File: src/rtl/fp_pkg.sv
// Shared FP-datapath definitions: shifter mode encodings, mantissa width and
// the split of log-shifter levels across pipeline stages.
package fp_pkg;

  localparam int WIDTH_MANT = 23;

  typedef enum logic [1:0] {
    SH_LSR = 2'b00,
    SH_LSL = 2'b01,
    SH_ASR = 2'b10,
    SH_ROR = 2'b11
  } sh_mode_e;

  function automatic int levels_per_stage(input int shw, input int stages);
    return (shw + stages - 1) / stages;
  endfunction

  function automatic int stage_first_level(input int shw, input int stages, input int k);
    int first;
    first = k * levels_per_stage(shw, stages);
    return (first > shw) ? shw : first;
  endfunction

  // The last stage takes whatever is left; stages past the end get no levels.
  function automatic int stage_num_levels(input int shw, input int stages, input int k);
    int first;
    int last;
    first = stage_first_level(shw, stages, k);
    if (k == stages - 1) return shw - first;
    last = first + levels_per_stage(shw, stages);
    if (last > shw) last = shw;
    return last - first;
  endfunction

endpackage

File: src/rtl/bsr_level.sv
// One combinational log-shifter level: shifts by 2**LEVEL when enabled and
// folds the bits it discards into the running lost flag.
module bsr_level
  import fp_pkg::*;
#(
  parameter int WIDTH = WIDTH_MANT,
  parameter int LEVEL = 0
) (
  input  logic             en,
  input  sh_mode_e         mode,
  input  logic [WIDTH-1:0] d,
  input  logic             lost_in,
  output logic [WIDTH-1:0] q,
  output logic             lost_out
);

  localparam int SH  = 1 << LEVEL;
  localparam int ROT = SH % WIDTH;

  function automatic logic [WIDTH-1:0] mask_range(input int lo, input int hi);
    logic [WIDTH-1:0] m;
    for (int b = 0; b < WIDTH; b++) m[b] = (b >= lo) && (b < hi);
    return m;
  endfunction

  // Shifts of SH >= WIDTH naturally saturate: every bit falls inside the mask.
  localparam logic [WIDTH-1:0] LO_MASK = mask_range(0, SH);
  localparam logic [WIDTH-1:0] HI_MASK = mask_range(WIDTH - SH, WIDTH);

  always_comb begin
    // NOTE: defaults first so every path assigns q/lost_out; otherwise a latch is inferred.
    q        = d;
    lost_out = lost_in;
    if (en) begin
      case (mode)
        SH_LSR: begin
          q        = d >> SH;
          lost_out = lost_in | (|(d & LO_MASK));
        end
        SH_LSL: begin
          q        = d << SH;
          lost_out = lost_in | (|(d & HI_MASK));
        end
        SH_ASR: begin
          q        = $signed(d) >>> SH;
          lost_out = lost_in | (|(d & LO_MASK));
        end
        SH_ROR: begin
          q        = (d >> ROT) | (d << (WIDTH - ROT));
          lost_out = lost_in;
        end
      endcase
    end
  end

endmodule

File: src/rtl/bsr_pipe.sv
// Pipelined multi-mode barrel shifter (LSR/LSL/ASR/ROR) with lost-bit detect
// and valid/ready flow control; latency equals STAGES.
module bsr_pipe
  import fp_pkg::*;
#(
  parameter int WIDTH  = WIDTH_MANT,
  parameter int SHW    = 5,
  parameter int STAGES = 2
) (
  input  logic             clk,
  input  logic             reset,
  input  logic             in_valid,
  output logic             in_ready,
  input  logic [WIDTH-1:0] in_data,
  input  logic [SHW-1:0]   sel,
  input  logic [1:0]       mode,
  output logic             out_valid,
  input  logic             out_ready,
  output logic [WIDTH-1:0] out_data,
  output logic             lost
);

  localparam int LAST = STAGES - 1;

  logic [WIDTH-1:0]  r_data [STAGES];
  logic [SHW-1:0]    r_sel  [STAGES];
  sh_mode_e          r_mode [STAGES];
  logic              r_lost [STAGES];
  logic [STAGES-1:0] r_valid;

  logic [WIDTH-1:0]  n_data [STAGES];
  logic [SHW-1:0]    n_sel  [STAGES];
  sh_mode_e          n_mode [STAGES];
  logic              n_lost [STAGES];
  logic [STAGES-1:0] n_valid;
  logic [STAGES-1:0] load;

  sh_mode_e         in_mode;
  logic [SHW-1:0]   sel_mod;
  logic [SHW-1:0]   in_sel;

  // Rotation wraps at WIDTH, which need not be a power of two, so reduce first.
  assign in_mode = sh_mode_e'(mode);
  assign sel_mod = SHW'(32'(sel) % WIDTH);
  assign in_sel  = (in_mode == SH_ROR) ? sel_mod : sel;

  // Walk back from the output: a stage loads when empty or when it drains.
  always_comb begin
    logic take;
    take = out_ready;
    load = '0;
    for (int k = STAGES - 1; k >= 0; k--) begin
      load[k] = !r_valid[k] || take;
      take    = load[k];
    end
  end

  assign in_ready = load[0];

  for (genvar k = 0; k < STAGES; k++) begin : g_stage
    localparam int FIRST = stage_first_level(SHW, STAGES, k);
    localparam int NLEV  = stage_num_levels(SHW, STAGES, k);

    logic [WIDTH-1:0] d  [NLEV+1];
    logic             lo [NLEV+1];
    logic [SHW-1:0]   s_sel;
    sh_mode_e         s_mode;

    if (k == 0) begin : g_src
      assign d[0]       = in_data;
      assign lo[0]      = 1'b0;
      assign s_sel      = in_sel;
      assign s_mode     = in_mode;
      assign n_valid[0] = in_valid;
    end else begin : g_src
      assign d[0]       = r_data[k-1];
      assign lo[0]      = r_lost[k-1];
      assign s_sel      = r_sel[k-1];
      assign s_mode     = r_mode[k-1];
      assign n_valid[k] = r_valid[k-1];
    end

    for (genvar j = 0; j < NLEV; j++) begin : g_lvl
      bsr_level #(
        .WIDTH (WIDTH),
        .LEVEL (FIRST + j)
      ) u_level (
        .en       (s_sel[FIRST+j]),
        .mode     (s_mode),
        .d        (d[j]),
        .lost_in  (lo[j]),
        .q        (d[j+1]),
        .lost_out (lo[j+1])
      );
    end

    assign n_data[k] = d[NLEV];
    assign n_lost[k] = lo[NLEV];
    assign n_sel[k]  = s_sel;
    assign n_mode[k] = s_mode;
  end

  always_ff @(posedge clk) begin
    // NOTE: sequential state uses non-blocking assignments so all stages update together.
    if (reset) begin
      r_valid <= '0;
      // NOTE: the datapath registers are reset as well, since out_data/lost must read 0 after reset.
      for (int k = 0; k < STAGES; k++) begin
        r_data[k] <= '0;
        r_sel[k]  <= '0;
        r_mode[k] <= SH_LSR;
        r_lost[k] <= 1'b0;
      end
    end else begin
      for (int k = 0; k < STAGES; k++) begin
        if (load[k]) begin
          r_valid[k] <= n_valid[k];
          r_data[k]  <= n_data[k];
          r_sel[k]   <= n_sel[k];
          r_mode[k]  <= n_mode[k];
          r_lost[k]  <= n_lost[k];
        end
      end
    end
  end

  assign out_valid = r_valid[LAST];
  assign out_data  = r_data[LAST];
  assign lost      = r_lost[LAST];

endmodule

File: config.mk
export PLATFORM = ihp-sg13g2
export DESIGN_NAME = bsr_pipe
export DESIGN_NICKNAME = d
export VERILOG_FILES = /design/src/rtl/fp_pkg.sv /design/src/rtl/bsr_level.sv /design/src/rtl/bsr_pipe.sv
export SDC_FILE = /design/constraint.sdc
export NUM_CORES = 1
export LEC_CHECK = 0
export BUFFER_PORTS_ARGS = -buffer_cell sg13g2_buf_2
export CORE_AREA = 25 25 162 165
export CTS_CLUSTER_DIAMETER = 50
export DETAILED_ROUTE_END_ITERATION = 8
export DIE_AREA = 0 0 187 190
export GPL_TIMING_DRIVEN = 0
export HOLD_SLACK_MARGIN = 0.1
export PLACE_DENSITY = 0.78
export SLEW_MARGIN = 20
export SYNTH_ARGS = -nofsm -noshare
export SYNTH_HDL_FRONTEND = slang
export SYNTH_SLANG_ARGS = --single-unit
File: constraint.sdc
create_clock -name clk -period 1.8 [get_ports clk]
set_clock_uncertainty 0.2 [all_clocks]
set_input_delay 0.27 -clock clk [delete_from_list [all_inputs] [get_ports clk]]
set_output_delay 0.27 -clock clk [all_outputs]
set_load 0.01 [all_outputs]
==> results.yml, run 1 <==
run_status:
  status: "finished with violations"
  violations: "negative setup slack"
floorplanning:
  start_util_pct: 55.5
  rows: 36
  die_y_um: 190
  tap-cell-count: 0
  coreArea_mm2: 0.0186
  dieArea_mm2: 0.0355
  die_x_um: 187
  pin_count: 60
power_and_ir_drop:
  pwr-share-comb_pct: 36.3
  irDropWorstVdd_mv: 4.30
  power_switching_mw: 1.02
  power_density_mw_per_mm2: 266
  p_seq_share_pct: 50.8
  p_clk_share_pct: 12.9
  power_leakage_nw: 435
  sw_frac_of_total_pct: 28.7
  p_int_mw: 2.53
  total_power_mw: 3.55
global_routing:
  grt_max_degree: 9
  grtUsageTotal_pct: 11.3
  gr-total-overflow: 0
  antenna_found_initial: 0
  grt_pass1_wl_um: 46500
  grt_pass1_vias: 6805
logic_synthesis:
  synth_seq_cells: 54
  syn_avg_cell_area_um2: 13.1
  yosys_warnings: 1
  synth_top_area_cell: "dfrbpq_1"
  synthCells: 783
  synthDominantCellAreaShare_pct: 25.7
  synth_area_leaders: "dfrbpq_1 (26%), a21oi_1 (9.3%), mux2_1 (8.5%), o21ai_1 (6.1%), nor2_1 (6.0%)"
  post_synth_instance_area_mm2: 0.0103
  yosys.cell_types.count: 36
  synth_seq_area_share_pct: 25.7
cells_and_area:
  final_common_cell: "buf_1"
  multi_input_area_mm2: 0.00664
  n_antenna_cell: 0
  final.fill_count: 842
  regArea_mm2: 0.00265
  drive_gt1_share_pct: 21.8
  nets: 1072
  mostFrequentLayoutCells: "buf_1 (125), buf_2 (92), a21oi_1 (85)"
  stdcell_area_mm2: 0.0134
  syn_to_final_growth_pct: 29.7
detailed_routing:
  via_per_inst: 7.16
  drt_wl_total_um: 32500
  first_pass_iters: 5
  vias: 7432
  drc_errors: 0
  ant_nets: 0
  wl_per_cell_um: 31.4
  drt_iter0_markers: 864
timing:
  hold_viol_final: 0
  rsz0062_at_grt: "yes"
  fin_tns_setup_ps: -249
  setup_violations: 8
  setup_slack_ps: -49.2
  finalMaxSlewViolations: 0
  min_period_over_period_pct: 103
  fmax_mhz: 541
  tightest_slew_ps: 338
  min_period_ps: 1850
  slew_headroom_pct: 86.5
  drv_fanout: 0
worst_hold_path:
  hp-class: "reg -> reg"
place:
  place_congestion: 0.562
  placed_cell_area_mm2: 0.0116
  hpwl_um: 23500
  io_buffers: 50
setup_path:
  cp_max_fo: 8
  critPathLaunchType: "input pin"
  crit_arrival_ps: 1790
  worst_setup_path_end_kind: "register"
  required_ps: 1740
  crit_type: "in -> reg"
clocking:
  cts_tree: "built"
  clock-sinks: 54
  cts_buffers: 9
  insertion_delay_ps: 250
  cts-root-buf: "buf_4"
  clk_pin_slew_worst_paths_ps: 60
  cts_buffer_depth: 2
  htree_levels: 3
flow_run:
  max-cap-violations: 0
==> sequential cells by signal, indices dropped and copies added, names as in the netlist <==
name     flops
r_data      46
r_lost       2
r_mode       2
r_sel        2
r_valid      2
==> routing by layer <==
| layer | routed length [um] | share of wire, % | global-route usage (%) |
|---|---|---|---|
| Metal2 | 14200 | 44 | 26.3 |
| Metal3 | 13900 | 43 | 18.5 |
| Metal4 | 4100 | 13 | 0.896 |
| Metal5 | 320 | 0.98 | 0.201 |
==> final timing paths <==
kind | slack, ps | depth (start not counted) | to | start
worst min register to register | 110 | 2 | r_data[0][35]$_SDFFCE_PN0P_ | r_data[0][35]$_SDFFCE_PN0P_
worst max register to register | 10 | 12 | r_lost[0][1]$_SDFFCE_PN0P_ | r_mode[0][1]$_SDFFCE_PN0P_
worst max-delay path | -50 | 14 | r_lost[0][0]$_SDFFCE_PN0P_ | sel[2]
worst min-delay path | 110 | 2 | r_data[0][35]$_SDFFCE_PN0P_ | r_data[0][35]$_SDFFCE_PN0P_
==> area by class of cell <==
| type | count | share of cell area (%) |
|---|---|---|
| inverter | 23 | 0.938 |
| clock inverter | 2 | 0.0815 |
| clock buffer | 9 | 0.978 |
| buffer | 89 | 9.16 |
| timing repair buffer | 195 | 16.4 |
| multi-input combinational | 612 | 49.7 |
| tie | 54 | 2.94 |
| sequential | 54 | 19.8 |
==> power by group through the flow <==
stage / clock (mW) / combinational [mW] / sequential [mW]
after global routing: 0.505 / 1.37 / 1.81
final: 0.458 / 1.29 / 1.81
after global placement: 0 / 0.958 / 1.82
after detailed placement: 0 / 1.01 / 1.82
after CTS: 0.471 / 1.11 / 1.80
after floorplan: 0 / 0.700 / 1.81
==> metrics by stage <==
stage	hold WS, ps	cells	setup slack [ps]	util [%]
finish	106	1038	-49.2	72.0
global route	125	1038	-157	72.0
CTS	111	996	0.588	67.2
detailed placement	97.0	951	-972	62.5
global placement	90.7	886	-240	60.0
floorplan	86.2	836	17.1	-
==> synth_stat cells, drive strengths merged <==
cell type,n
a21o,32
a21oi,111
a221oi,30
a22oi,36
and2,23
and3,8
and4,4
buf,93
dfrbpq,54
inv,23
mux2,52
mux4,3
nand2,53
nand2b,5
nand3,26
nand3b,7
nand4,2
nor2,87
nor2b,20
nor3,22
nor4,13
o21ai,69
or2,5
or3,4
tiehi,1
==> worst max-delay path, stage by stage <==
cell,delay (ps)
buf_2,80
nand2_2,70
a22oi_1,130
buf_8,120
buf_16,70
buf_16,70
buf_16,70
buf_16,70
a21oi_1,70
o21ai_1,150
nand3_1,230
nor4_2,200
nor4_2,70
a21o_1,110
==> kinds of logic (layout without fill, tap and decap cells) <==
logic type             Yosys count  count (layout)  synth area share, %
AND/OR/NAND/NOR                279             279                 23.9
other                            1              54               0.0705
buffers and inverters          116             318                 11.9
multiplexers                    55              55                 10.4
AO/OA/AOI/OAI                  278             278                 28.1
flip-flops                      54              54                 25.7
==> repair_timing <==
action,in CTS,in global routing
hold buffers,6,0
setup buffers,28,48
pin swaps,33,67
endpoints found under the hold margin,4,0
gates resized for setup,88,82
setup endpoints to repair,42,47
Power figures use the tool's default switching activity.
==> run 2, diff against run 1 <==
Settings changed: CORE_AREA 25 25 162 165 to 25 25 157 160, DIE_AREA 0 0 187 190 to 0 0 182 185, PLACE_DENSITY 0.78 to 0.79, SYNTH_HIERARCHICAL set to 1.
==> run 2 against run 1 <==
  * The run still ends with negative setup slack unresolved
  * Worst setup slack got worse by 310 ps
  * Utilization fell by 2.0 points
  * Synthesized cell count is 16% lower
  * First-iteration DRC count down 30%
  * Clock-buffer cell count did not move
==> results.yml, run 2 <==
run_status:
  status: "finished with violations"
  violations: "negative setup slack"
cells_and_area:
  syn_to_final_growth_pct: 27.7
  drive_gt1_share_pct: 22.1
  n_antenna_cell: 0
  nets: 930
  final_common_cell: "mux2_1"
  top_register: "r_data"
  regArea_mm2: 0.00265
  mostFrequentLayoutCells: "mux2_1 (120), buf_1 (93), buf_2 (90)"
  multi_input_area_mm2: 0.00604
  fin_cells: 896
  final.fill_count: 794
  final_util_pct: 69.9
  stdcell_area_mm2: 0.0122
  largest_register_ffs: 46
setup_path:
  critPathTopFamily: "buffers and inverters"
  crit_chain: "buf_16 -> buf_8 -> nand3_1 -> o21ai_1 -> buf_4 -> buf_16 -> buf_16 -> buf_16 -> buf_1 -> mux2_1 -> mux2_1 -> mux2_2 -> nor4_2 -> nor3_1 -> or3_1 -> a21o_1"
  timing.rr.start: "r_mode[0][0]$_SDFFCE_PN0P_"
  critical-path-max-stage-delay_ps: 220
  crit_type: "in -> reg"
  cp_max_fo: 5
  path_common_cell: "buf_16"
  critPathLaunchType: "input pin"
  worst-r2r-cell-count: 11
  crit_slowest_cell: "mux2_1"
  worst_setup_path_end_kind: "register"
  required_ps: 1730
  crit_arrival_ps: 2090
  path_buf_inv: 7
  r2r_slack_ps: -20
  r2r-end: "r_lost[0][1]$_SDFFCE_PN0P_"
worst_hold_path:
  whs_endpoint: "r_data[0][26]$_SDFFCE_PN0P_"
  hp-class: "reg -> reg"
  hold_depth: 2
  min_from: "r_data[0][26]$_SDFFCE_PN0P_"
place:
  dp_cells: 818
  io_buffers: 58
  hpwl_um: 17800
  placed_cell_area_mm2: 0.0109
  place_congestion: 0.528
timing:
  setup_violations: 25
  finalMaxSlewViolations: 0
  setup_slack_ps: -363
  min_period_ps: 2160
  rsz0062_at_grt: "yes"
  slew_headroom_pct: 89.6
  drv_fanout: 0
  min_period_over_period_pct: 120
  tightest_slew_ps: 261
  fin_worst_hold_slack_ps: 97.3
  fmax_mhz: 462
  hold_viol_final: 0
power_and_ir_drop:
  p_clk_share_pct: 13.1
  sw_frac_of_total_pct: 26.1
  power_leakage_nw: 426
  pwr-share-comb_pct: 34.2
  p_seq_share_pct: 52.7
  power_switching_mw: 0.904
  p_int_mw: 2.56
  irDropWorstVdd_mv: 4.68
  power_density_mw_per_mm2: 285
clocking:
  cts_tree: "built"
  cts-root-buf: "buf_4"
  cts_buffers: 9
  insertion_delay_ps: 240
  cts_buffer_depth: 2
  clk_pin_slew_worst_paths_ps: 50
  htree_levels: 3
  clock-sinks: 54
logic_synthesis:
  synth_commonest_cells: "mux2_1 (139), nand2_1 (70), a21oi_1 (63)"
  ys.flop_type: "dfrbpq_1"
  yosys_warnings: 8
  synth_seq_area_share_pct: 27.8
  yosysMostFrequentCell: "mux2_1"
  synth_seq_cells: 54
  yosys.cell_types.count: 32
  post_synth_instance_area_mm2: 0.00953
  synth_top_area_cell: "dfrbpq_1"
  syn_avg_cell_area_um2: 14.5
  synthDominantCellAreaShare_pct: 27.8
  synth_area_leaders: "dfrbpq_1 (28%), mux2_1 (26%), a21oi_1 (6.0%), nand2_1 (5.3%), a21o_1 (3.9%)"
  synthCells: 655
floorplanning:
  start_util_pct: 54.8
  dieArea_mm2: 0.0337
  rows: 35
  tap-cell-count: 0
  die_y_um: 185
  pin_count: 60
  die_x_um: 182
  coreArea_mm2: 0.0174
detailed_routing:
  first_pass_iters: 5
  drt_wl_total_um: 24900
  via_per_inst: 6.69
  ant_nets: 0
  wl_per_cell_um: 27.8
  drc_errors: 0
  drt_iter0_markers: 601
  vias: 5992
global_routing:
  busiest_layer: "Metal2"
  grt_max_degree: 11
  antenna_found_initial: 0
  gr-usage-metal2_pct: 26.1
  grt_pass1_vias: 5535
  grtUsageTotal_pct: 9.44
  grt_pass1_wl_um: 37100
  gr-total-overflow: 0
  metal4_usage_pct: 0.499
  grt_util_metal3_pct: 12.8
flow_run:
  max-cap-violations: 0
-- run 2: logic make-up after synthesis --
group           count (synthesis)  synth area share, %
compound gates                143                 15.0
buf+inv                       109                 10.4
flops                          54                 27.8
mux                           150                 28.8
other cells                     2                0.152
simple gates                  197                 18.0
-- run 2: stage by stage --
stage	setup WS [ps]	TNS [ps]	power, mW
3_3_place_gp	-544	-9480	2.75
2_1_floorplan	-86.8	-188	2.53
3_5_place_dp	-1170	-26100	2.82
6_report	-363	-6180	3.47
5_1_grt	-389	-6970	3.61
4_1_cts	-183	-2660	3.36
-- run 2: worst max-delay path by stage --
stage / cells after the start / slack [ps] / startpoint / end
final: 16 / -360 / mode[0] / r_lost[0][0]$_SDFFCE_PN0P_
after floorplan: 11 / -90 / sel[4] / r_lost[0][0]$_SDFFCE_PN0P_
after global routing: 16 / -390 / mode[0] / r_lost[0][0]$_SDFFCE_PN0P_
after CTS: 19 / -180 / mode[0] / r_data[0][17]$_SDFFCE_PN0P_
after detailed placement: 17 / -1170 / mode[0] / r_data[0][21]$_SDFFCE_PN0P_
after global placement: 12 / -540 / mode[1] / r_lost[0][0]$_SDFFCE_PN0P_
-- run 2: power by group through the flow --
stage / Clock, mW / Sequential, mW / Combinational (mW)
2_1_floorplan: 0 / 1.83 / 0.702
3_3_place_gp: 0 / 1.84 / 0.910
3_5_place_dp: 0 / 1.85 / 0.969
4_1_cts: 0.468 / 1.82 / 1.07
5_1_grt: 0.509 / 1.83 / 1.26
6_report: 0.455 / 1.83 / 1.18
-- run 2: metal layers --
metal	wire, um	vias up
Metal5	117	-
Metal2	12600	2770
Metal1	-	2766
Metal3	9570	443
Metal4	2620	13
-- run 2: worst reg2reg max path, stage by stage (launching register included) --
cell,delay (ps)
dfrbpq_2,250
nor2b_2,170
buf_8,100
buf_4,120
mux2_1,170
mux2_1,170
nor3_1,160
nand2_1,110
nor3_2,80
a21oi_1,90
nand2_1,50
a21oi_1,60
-- run 2: layout make-up --
class,instances,share of cell area (%)
buffer,52,6.14
clock buffer,9,1.07
clock inverter,2,0.0895
inverter,57,2.55
multi-input combinational,490,49.6
sequential,54,21.8
tie,55,3.28
timing repair buffer,177,15.5
-- run 2: repair_timing --
action / in CTS / in global routing
setup endpoints to repair: 40 / 32
gates resized for setup: 61 / 39
hold endpoints to repair: 4 / 0
hold buffers: 6 / 0
pin swaps: 14 / 16
setup buffers: 38 / 24
gates cloned: 0 / 0
==> run 3, diff against run 2 <==
Settings changed: RECOVER_POWER set to 100.
==> run 3 against run 2 <==
  * The run still ends with negative setup slack unresolved
  * Sequential share of layout area rose by 0.22 points
  * Worst setup slack improved by 22 ps
  * Combinational power barely moved
  * Largest cell class unchanged
  * Utilization fell by 0.70 points
  * Sequential power barely moved
  * First-iteration DRC count fell by 1.5%
  * Maximum frequency rose by 1.0%
  * Highest routed layer unchanged
  * Critical endpoint unchanged
==> results.yml, run 3 (same netlist as run 2, synthesis figures left out) <==
worst_hold_path:
  hp-class: "reg -> reg"
setup_path:
  worst_setup_path_end_kind: "register"
  required_ps: 1730
  timing.rr.start: "r_mode[0][0]$_SDFFCE_PN0P_"
  crit_type: "in -> reg"
  r2r_slack_ps: -160
  critPathLaunchType: "input pin"
  r2r-end: "r_lost[0][1]$_SDFFCE_PN0P_"
  setup.worst_path.end: "r_lost[0][0]$_SDFFCE_PN0P_"
  crit_path_start: "mode[0]"
  worst-r2r-cell-count: 11
  cp_max_fo: 5
  crit_arrival_ps: 2070
detailed_routing:
  drc_errors: 0
  first_pass_iters: 5
  drt_wl_total_um: 24900
  vias: 5951
  wl_per_cell_um: 27.8
  ant_nets: 0
  drt_iter0_markers: 592
  via_per_inst: 6.64
floorplanning:
  tap-cell-count: 0
  die_y_um: 185
  start_util_pct: 54.8
  pin_count: 60
  rows: 35
  die_x_um: 182
  dieArea_mm2: 0.0337
  coreArea_mm2: 0.0174
place:
  place_congestion: 0.528
  hpwl_um: 17800
  io_buffers: 58
  dp_cells: 818
cells_and_area:
  top_register: "r_data"
  drive_gt1_share_pct: 17.9
  final_util_pct: 69.2
  syn_to_final_growth_pct: 26.5
  mostFrequentLayoutCells: "buf_1 (124), mux2_1 (120), nand2_1 (66)"
  final_common_cell: "buf_1"
  n_antenna_cell: 0
  largest_register_ffs: 46
  nets: 930
  final.fill_count: 827
  fin_cells: 896
power_and_ir_drop:
  power_leakage_nw: 425
  irDropWorstVdd_mv: 4.27
  p_int_mw: 2.54
  pwr-share-comb_pct: 33.7
  power_density_mw_per_mm2: 286
  power_switching_mw: 0.900
  p_seq_share_pct: 53.0
  p_clk_share_pct: 13.2
  sw_frac_of_total_pct: 26.1
clocking:
  cts_buffers: 9
  cts_tree: "built"
  insertion_delay_ps: 240
  htree_levels: 3
  cts-root-buf: "buf_4"
  clock-sinks: 54
  clk_pin_slew_worst_paths_ps: 50
  cts_buffer_depth: 2
timing:
  slew_headroom_pct: 89.6
  setup_slack_ps: -341
  setup_violations: 29
  fmax_mhz: 467
  drv_fanout: 0
  tightest_slew_ps: 260
  hold_viol_final: 0
  min_period_ps: 2140
  rsz0062_at_grt: "yes"
  finalMaxSlewViolations: 0
  min_period_over_period_pct: 119
global_routing:
  antenna_found_initial: 0
  grt_pass1_vias: 5535
  gr-total-overflow: 0
  grtUsageTotal_pct: 9.44
  grt_pass1_wl_um: 37100
  grt_max_degree: 11
flow_run:
  max-cap-violations: 0
run_status:
  status: "finished with violations"
  violations: "negative setup slack"
==> run 3: changes by cell type in the layout (fill, tap and decap cells not counted), moves of 2 or more <==
cell,change
nor2b_2,-2
buf_2,-28
buf_8,-3
buf_1,+31
nor2b_1,+2
buf_4,-2
dlygate4sd1_1,+2
==> run 3: worst max-delay path, cell delays in order <==
cell     delay [ps]
buf_16           50
buf_8            60
nand3_1         110
o21ai_1         120
o21ai_1          70
buf_4            90
buf_16           80
buf_16           70
buf_16           70
buf_1           100
mux2_1          180
mux2_1          140
mux2_2          170
nor4_2          170
nor3_1           60
or3_1           150
a21o_1          110
==> run 3: worst min-delay path by stage <==
stage                                 from                          end  slack, ps  cells after the start
2_1_floorplan      r_valid[0]$_SDFFE_PP0P_    r_sel[0][4]$_SDFFCE_PN0P_         80                      2
3_3_place_gp   r_data[0][26]$_SDFFCE_PN0P_  r_data[0][26]$_SDFFCE_PN0P_         80                      2
3_5_place_dp   r_data[0][37]$_SDFFCE_PN0P_  r_data[0][37]$_SDFFCE_PN0P_         80                      2
4_1_cts        r_data[0][25]$_SDFFCE_PN0P_  r_data[0][25]$_SDFFCE_PN0P_        100                      2
5_1_grt        r_data[0][28]$_SDFFCE_PN0P_  r_data[0][28]$_SDFFCE_PN0P_        110                      2
6_report       r_data[0][26]$_SDFFCE_PN0P_  r_data[0][26]$_SDFFCE_PN0P_        100                      2
==> run 3: stage by stage <==
stage,setup slack (ps),hold slack [ps],total power [mW],setup TNS [ps],instance area (um^2)
4_1_cts,-183,102,3.36,-2660,11800
3_5_place_dp,-1170,81.5,2.82,-26100,10900
3_3_place_gp,-544,81.5,2.75,-9480,10500
6_report,-341,96.9,3.44,-6460,12000
2_1_floorplan,-86.8,78.9,2.53,-188,10000
5_1_grt,-389,112,3.59,-8030,12000
==> run 3: timing repair <==
action,4_1_cts,5_1_grt
hold endpoints to repair,4,0
setup buffers,38,24
pin swaps,14,16
gates cloned,0,0
setup endpoints to repair,40,32
hold buffers,6,0
resized for setup,61,39
==> run 3: cell type report <==
class / instances / area [um^2] / area share (%)
Buffer: 52 / 708 / 5.87
Clock buffer: 9 / 131 / 1.08
Clock inverter: 2 / 10.9 / 0.0904
Inverter: 57 / 310 / 2.58
Multi-Input combinational cell: 490 / 6020 / 49.9
Sequential cell: 54 / 2650 / 22.0
Tie cell: 55 / 399 / 3.31
Timing Repair Buffer: 177 / 1820 / 15.1
==> run 3: power groups by stage <==
stage / sequential, mW / combinational, mW / clock (mW)
finish: 1.83 / 1.16 / 0.455
CTS: 1.82 / 1.07 / 0.468
global placement: 1.84 / 0.910 / 0
global route: 1.83 / 1.24 / 0.509
detailed placement: 1.85 / 0.969 / 0
floorplan: 1.83 / 0.702 / 0
==> run 3: per-layer routing <==
layer / track usage [%] / up-vias / wire length, um
Metal1: - / 2767 / -
Metal2: 26.1 / 2723 / 12700
Metal5: 0.104 / - / 120
Metal3: 12.8 / 445 / 9560
Metal4: 0.499 / 16 / 2540
